### config.mk
export PLATFORM = asap7
export DESIGN_NAME = full_32bit_adder_flat
export DESIGN_NICKNAME = d
export VERILOG_FILES = /design/src/rtl/full_32bit_adder_pkg.sv /design/src/rtl/full_32bit_adder_if.sv /design/src/rtl/full_adder_1bit.sv /design/src/rtl/full_32bit_adder.sv /design/src/flat_wrapper.sv
export SDC_FILE = /design/constraint.sdc
export NUM_CORES = 1
export LEC_CHECK = 0
export BUFFER_PORTS_ARGS = -buffer_cell BUFx2_ASAP7_75t_R
export CAP_MARGIN = 20
export CORE_AREA = 2.5 2.5 10 10.2
export CORNER = TC
export DETAILED_ROUTE_END_ITERATION = 7
export DIE_AREA = 0 0 12.5 12.7
export MAX_ROUTING_LAYER = M5
export PLACE_DENSITY = 0.87
export SETUP_SLACK_MARGIN = 15.0
export SYNTH_ARGS = -nofsm -noshare
export SYNTH_HDL_FRONTEND = slang
export SYNTH_SLANG_ARGS = --single-unit
### constraint.sdc
# times in ps, capacitances in fF
create_clock -name clk -period 1515 [get_ports clk]
set_input_delay 75.75 -clock clk [delete_from_list [all_inputs] [get_ports clk]]
set_output_delay 75.75 -clock clk [all_outputs]
set_load 1 [all_outputs]
### src/rtl/full_32bit_adder_pkg.sv
// Shared constants and types for the registered ripple-carry adder.
package full_32bit_adder_pkg;

    localparam int unsigned ADDER_WIDTH = 32;

    typedef logic [ADDER_WIDTH-1:0] word_t;

endpackage : full_32bit_adder_pkg

### src/rtl/full_32bit_adder_if.sv
// Operand/result bundle for full_32bit_adder; clock and reset stay outside.
interface full_32bit_adder_if
    import full_32bit_adder_pkg::*;
#(
    parameter int unsigned WIDTH = ADDER_WIDTH
);

    logic [WIDTH-1:0] a;
    logic [WIDTH-1:0] b;
    logic             cin;
    logic [WIDTH-1:0] sum;
    logic             ca;

    modport master (
        output a,
        output b,
        output cin,
        input  sum,
        input  ca
    );

    modport slave (
        input  a,
        input  b,
        input  cin,
        output sum,
        output ca
    );

endinterface : full_32bit_adder_if

### src/rtl/full_adder_1bit.sv
// One ripple stage: sum and carry-out of a + b + cin.
module full_adder_1bit (
    input  logic a,
    input  logic b,
    input  logic cin,
    output logic s,
    output logic cout
);

    logic p;

    assign p    = a ^ b;
    assign s    = p ^ cin;
    assign cout = (a & b) | (cin & p);

endmodule : full_adder_1bit

### src/rtl/full_32bit_adder.sv
// Ripple-carry adder with registered {ca, sum}; one-cycle latency, async active-low reset.
module full_32bit_adder
    import full_32bit_adder_pkg::*;
#(
    parameter int unsigned WIDTH = ADDER_WIDTH
) (
    input  logic               clk,
    input  logic               rst_n,
    full_32bit_adder_if.slave  bus
);

    logic [WIDTH:0]   carry;
    logic [WIDTH-1:0] sum_d;
    logic [WIDTH-1:0] sum_q;
    logic             ca_d;
    logic             ca_q;

    assign carry[0] = bus.cin;

    // Carry ripples strictly LSB to MSB through WIDTH stages.
    for (genvar i = 0; i < WIDTH; i++) begin : g_stage
        full_adder_1bit u_fa (
            .a    (bus.a[i]),
            .b    (bus.b[i]),
            .cin  (carry[i]),
            .s    (sum_d[i]),
            .cout (carry[i+1])
        );
    end

    assign ca_d = carry[WIDTH];

    always_ff @(posedge clk or negedge rst_n) begin
        if (!rst_n) begin
            sum_q <= '0;
            ca_q  <= 1'b0;
        end else begin
            sum_q <= sum_d;
            ca_q  <= ca_d;
        end
    end

    assign bus.sum = sum_q;
    assign bus.ca  = ca_q;

endmodule : full_32bit_adder

### src/flat_wrapper.sv
// flat-port wrapper written by rule: the top's interface ports become plain ports
module full_32bit_adder_flat import full_32bit_adder_pkg::*;
#(
    parameter int unsigned WIDTH = ADDER_WIDTH
)
  (clk, rst_n, bus_a, bus_b, bus_cin, bus_sum, bus_ca);
  full_32bit_adder_if #(.WIDTH(WIDTH)) bus_i ();
  input  logic clk;
  input  logic rst_n;
  input wire logic [$bits(bus_i.a)-1:0] bus_a;
  input wire logic [$bits(bus_i.b)-1:0] bus_b;
  input wire logic [$bits(bus_i.cin)-1:0] bus_cin;
  output wire logic [$bits(bus_i.sum)-1:0] bus_sum;
  output wire logic [$bits(bus_i.ca)-1:0] bus_ca;
  assign bus_i.a = bus_a;
  assign bus_i.b = bus_b;
  assign bus_i.cin = bus_cin;
  assign bus_sum = bus_i.sum;
  assign bus_ca = bus_i.ca;
  full_32bit_adder #(.WIDTH(WIDTH)) u_core (.clk(clk), .rst_n(rst_n), .bus(bus_i));
endmodule
==> flow_metrics.env <==
export IMPL_status="finished clean"
export IMPL_drive_gt1_share_pct=67.44
export IMPL_final_nets=400
export IMPL_viasPerCell=4.346
export IMPL_comb_power_share_pct=39.7
export IMPL_syn_area_sq_um=26.16
export IMPL_finalSetupViolations=0
export IMPL_p_seq_share_pct=42.7
export IMPL_avgSynthCellArea_sq_um=0.1605
export IMPL_worst_path_largest_cell_delay_ps=60
export IMPL_required_ps=1545
export IMPL_fill_cells=291
export IMPL_drtIter0Drc=38
export IMPL_finalCriticalPeriod_ps=1462
export IMPL_pin_count=100
export IMPL_relSlewSlack_pct=55.49
export IMPL_grt_ovfl_total=0
export IMPL_ir_worst_vdd_uv=426.8
export IMPL_cts_tree="built"
export IMPL_criticalPathCategory="primary input to register"
export IMPL_hpwlAfterDp_um=576.7
export IMPL_crit_fanout=1
export IMPL_drv_cap=0
export IMPL_firstDrtPassIters=2
export IMPL_rsz0062_at_grt="true"
export IMPL_yosys_area_top_type="DFFASRHQNx1"
export IMPL_drc=0
export IMPL_coreArea_sq_um=54.33
export IMPL_p_leak_nw=23.07
export IMPL_netSwitchingFraction_pct=35.25
export IMPL_dieArea_sq_um=158.8
export IMPL_switching_power_w=0.00002734
export IMPL_vias=1543
export IMPL_synthTopCellsByArea="DFFASRHQNx1, INVx3, FAx1"
export IMPL_cp_arrival_ps=1492
export IMPL_wire_per_inst_um=1.651
export IMPL_cts_root_buf="BUFx2"
export IMPL_htree_levels=2
export IMPL_hold_path_class="primary input to asynchronous set/reset pin"
export IMPL_period_share_pct=96.51
export IMPL_yosysWarnings=1
export IMPL_synthToLayoutAreaGrowth_pct=42.47
export IMPL_grt_pass1_wl_um=915
export IMPL_clk_pin_slew_ps=26
export IMPL_n_antenna_cell=0
export IMPL_groute_usage_overall_pct=6.250
export IMPL_initial_core_util_pct=48.15
export IMPL_die_width_um=12.50
export IMPL_grt_max_degree=34
export IMPL_fmax_ghz=0.6839
export IMPL_cp_slowest_cell="FAx1"
export IMPL_p_int_w=0.00005020
export IMPL_syn_instance_count=163
export IMPL_clockBufferDepth=2
export IMPL_ant_nets=0
export IMPL_die_h_um=12.70
export IMPL_place_gp_congestion=0.5401
export IMPL_slew_viol_final=0
export IMPL_hold_viol_final=0
export IMPL_cts_sinks=33
export IMPL_wl_um=586
export IMPL_endpoint_kind="register"
export IMPL_synth_top_area_share_pct=47.83
export IMPL_power_density_nw_per_um2=2081
export IMPL_p_clk_share_pct=17.6
export IMPL_start_kind="primary input"
export IMPL_hold_slack_ps=44.42
export IMPL_ys_seq_elements=33
export IMPL_num_rows=27
export IMPL_io_buffers=99
export IMPL_worst_pin_slew_ps=142.4
export IMPL_ys_seq_area_share_pct=47.83
export IMPL_grt_pass1_vias=1842
export IMPL_power_w=0.00007756
export IMPL_yosysUniqueCellTypes=4
export IMPL_cts_buffers=5
state kept, by name, summed over array words and instances, names as in the netlist:
| name | cells |
|---|---|
| u_core.bus.sum | 32 |
| u_core.bus.ca | 1 |
cell usage in the layout, fill, tap and decap left out, drive strengths merged:
cell type and n:
BUF 106, INV 97, FA 32, TIEHI 33
DFFASRHQN 33
metal layers:
layer / up-vias / wire length (um) / part of all wire (%) / global-route usage [%]
M1: 569 / - / - / -
M2: 779 / 98 / 17 / 5.045
M3: 121 / 303 / 52 / 10.78
M4: 74 / 88 / 15 / 3.447
M5: 0 / 97 / 17 / 4.277
M6: 0 / 0 / 0 / -
M7: - / 0 / 0 / -
cells by family after synthesis:
kind of cell | share of synthesized area [%]
flip-flops | 47.83
buffers and inverters | 27.03
other | 0.1672
adder cells (fa/ha/maj) | 24.97
cell type report:
cell class / instances / area [sq um] / share of cell area, %
inverters: 97 / 7.071 / 18.97
multi-input cells: 32 / 6.532 / 17.53
clock buffers: 7 / 0.6124 / 1.643
flip-flops and latches: 33 / 12.51 / 33.57
tie cells: 33 / 1.443 / 3.873
well taps: 54 / 1.575 / 4.225
repair buffers: 99 / 7.523 / 20.19
power groups by stage:
stage               registers [W]   logic, W  clock network, W
finish                  0.0000331  0.0000308         0.0000137
global route            0.0000333  0.0000329         0.0000147
CTS                     0.0000331  0.0000313         0.0000140
detailed placement      0.0000338  0.0000313                 0
global placement        0.0000338  0.0000307                 0
floorplan               0.0000337  0.0000186                 0
critical path: cells and delay by family:
family | cells | cell delay, ps
buffers and inverters | 33 | 404
adders and majority gates | 32 | 1004
cells in the mapped netlist:
| cell type | instances |
|---|---|
| FAx1 | 32 |
| INVx3 | 97 |
| TIEHIx1 | 1 |
| DFFASRHQNx1 | 33 |
stage by stage:
stage	instance area [sq um]	setup slack (ps)	instances	util [%]	TNS, ps
detailed placement	36.35	-17.27	348	66.91	-17.27
CTS	36.96	32.65	355	68.04	0
finish	37.27	52.87	355	68.60	0
global route	37.27	-13.45	355	68.60	-13.45
floorplan	27.56	65.88	195	-	0
global placement	36.35	13.54	348	66.91	0
repair_timing:
action                                  4_1_cts  5_1_grt
resized for setup                             0        9
endpoints found under the hold margin         0        0
hold buffers                                  0        0
setup buffers                                 0        0
endpoints found under the setup margin        0        1
worst paths after layout:
path	endpoint	from	slack, ps	depth (start not counted)
worst max-delay path	u_core.bus.sum[31]	bus_b[0]	53	65
worst min-delay path	u_core.bus.sum[7]	rst_n	44	1
max in group asynchronous	u_core.bus.sum[24]	rst_n	1436	1
min in group clk	u_core.bus.sum[0]	bus_cin	54	3
Power figures use the tool's default switching activity.
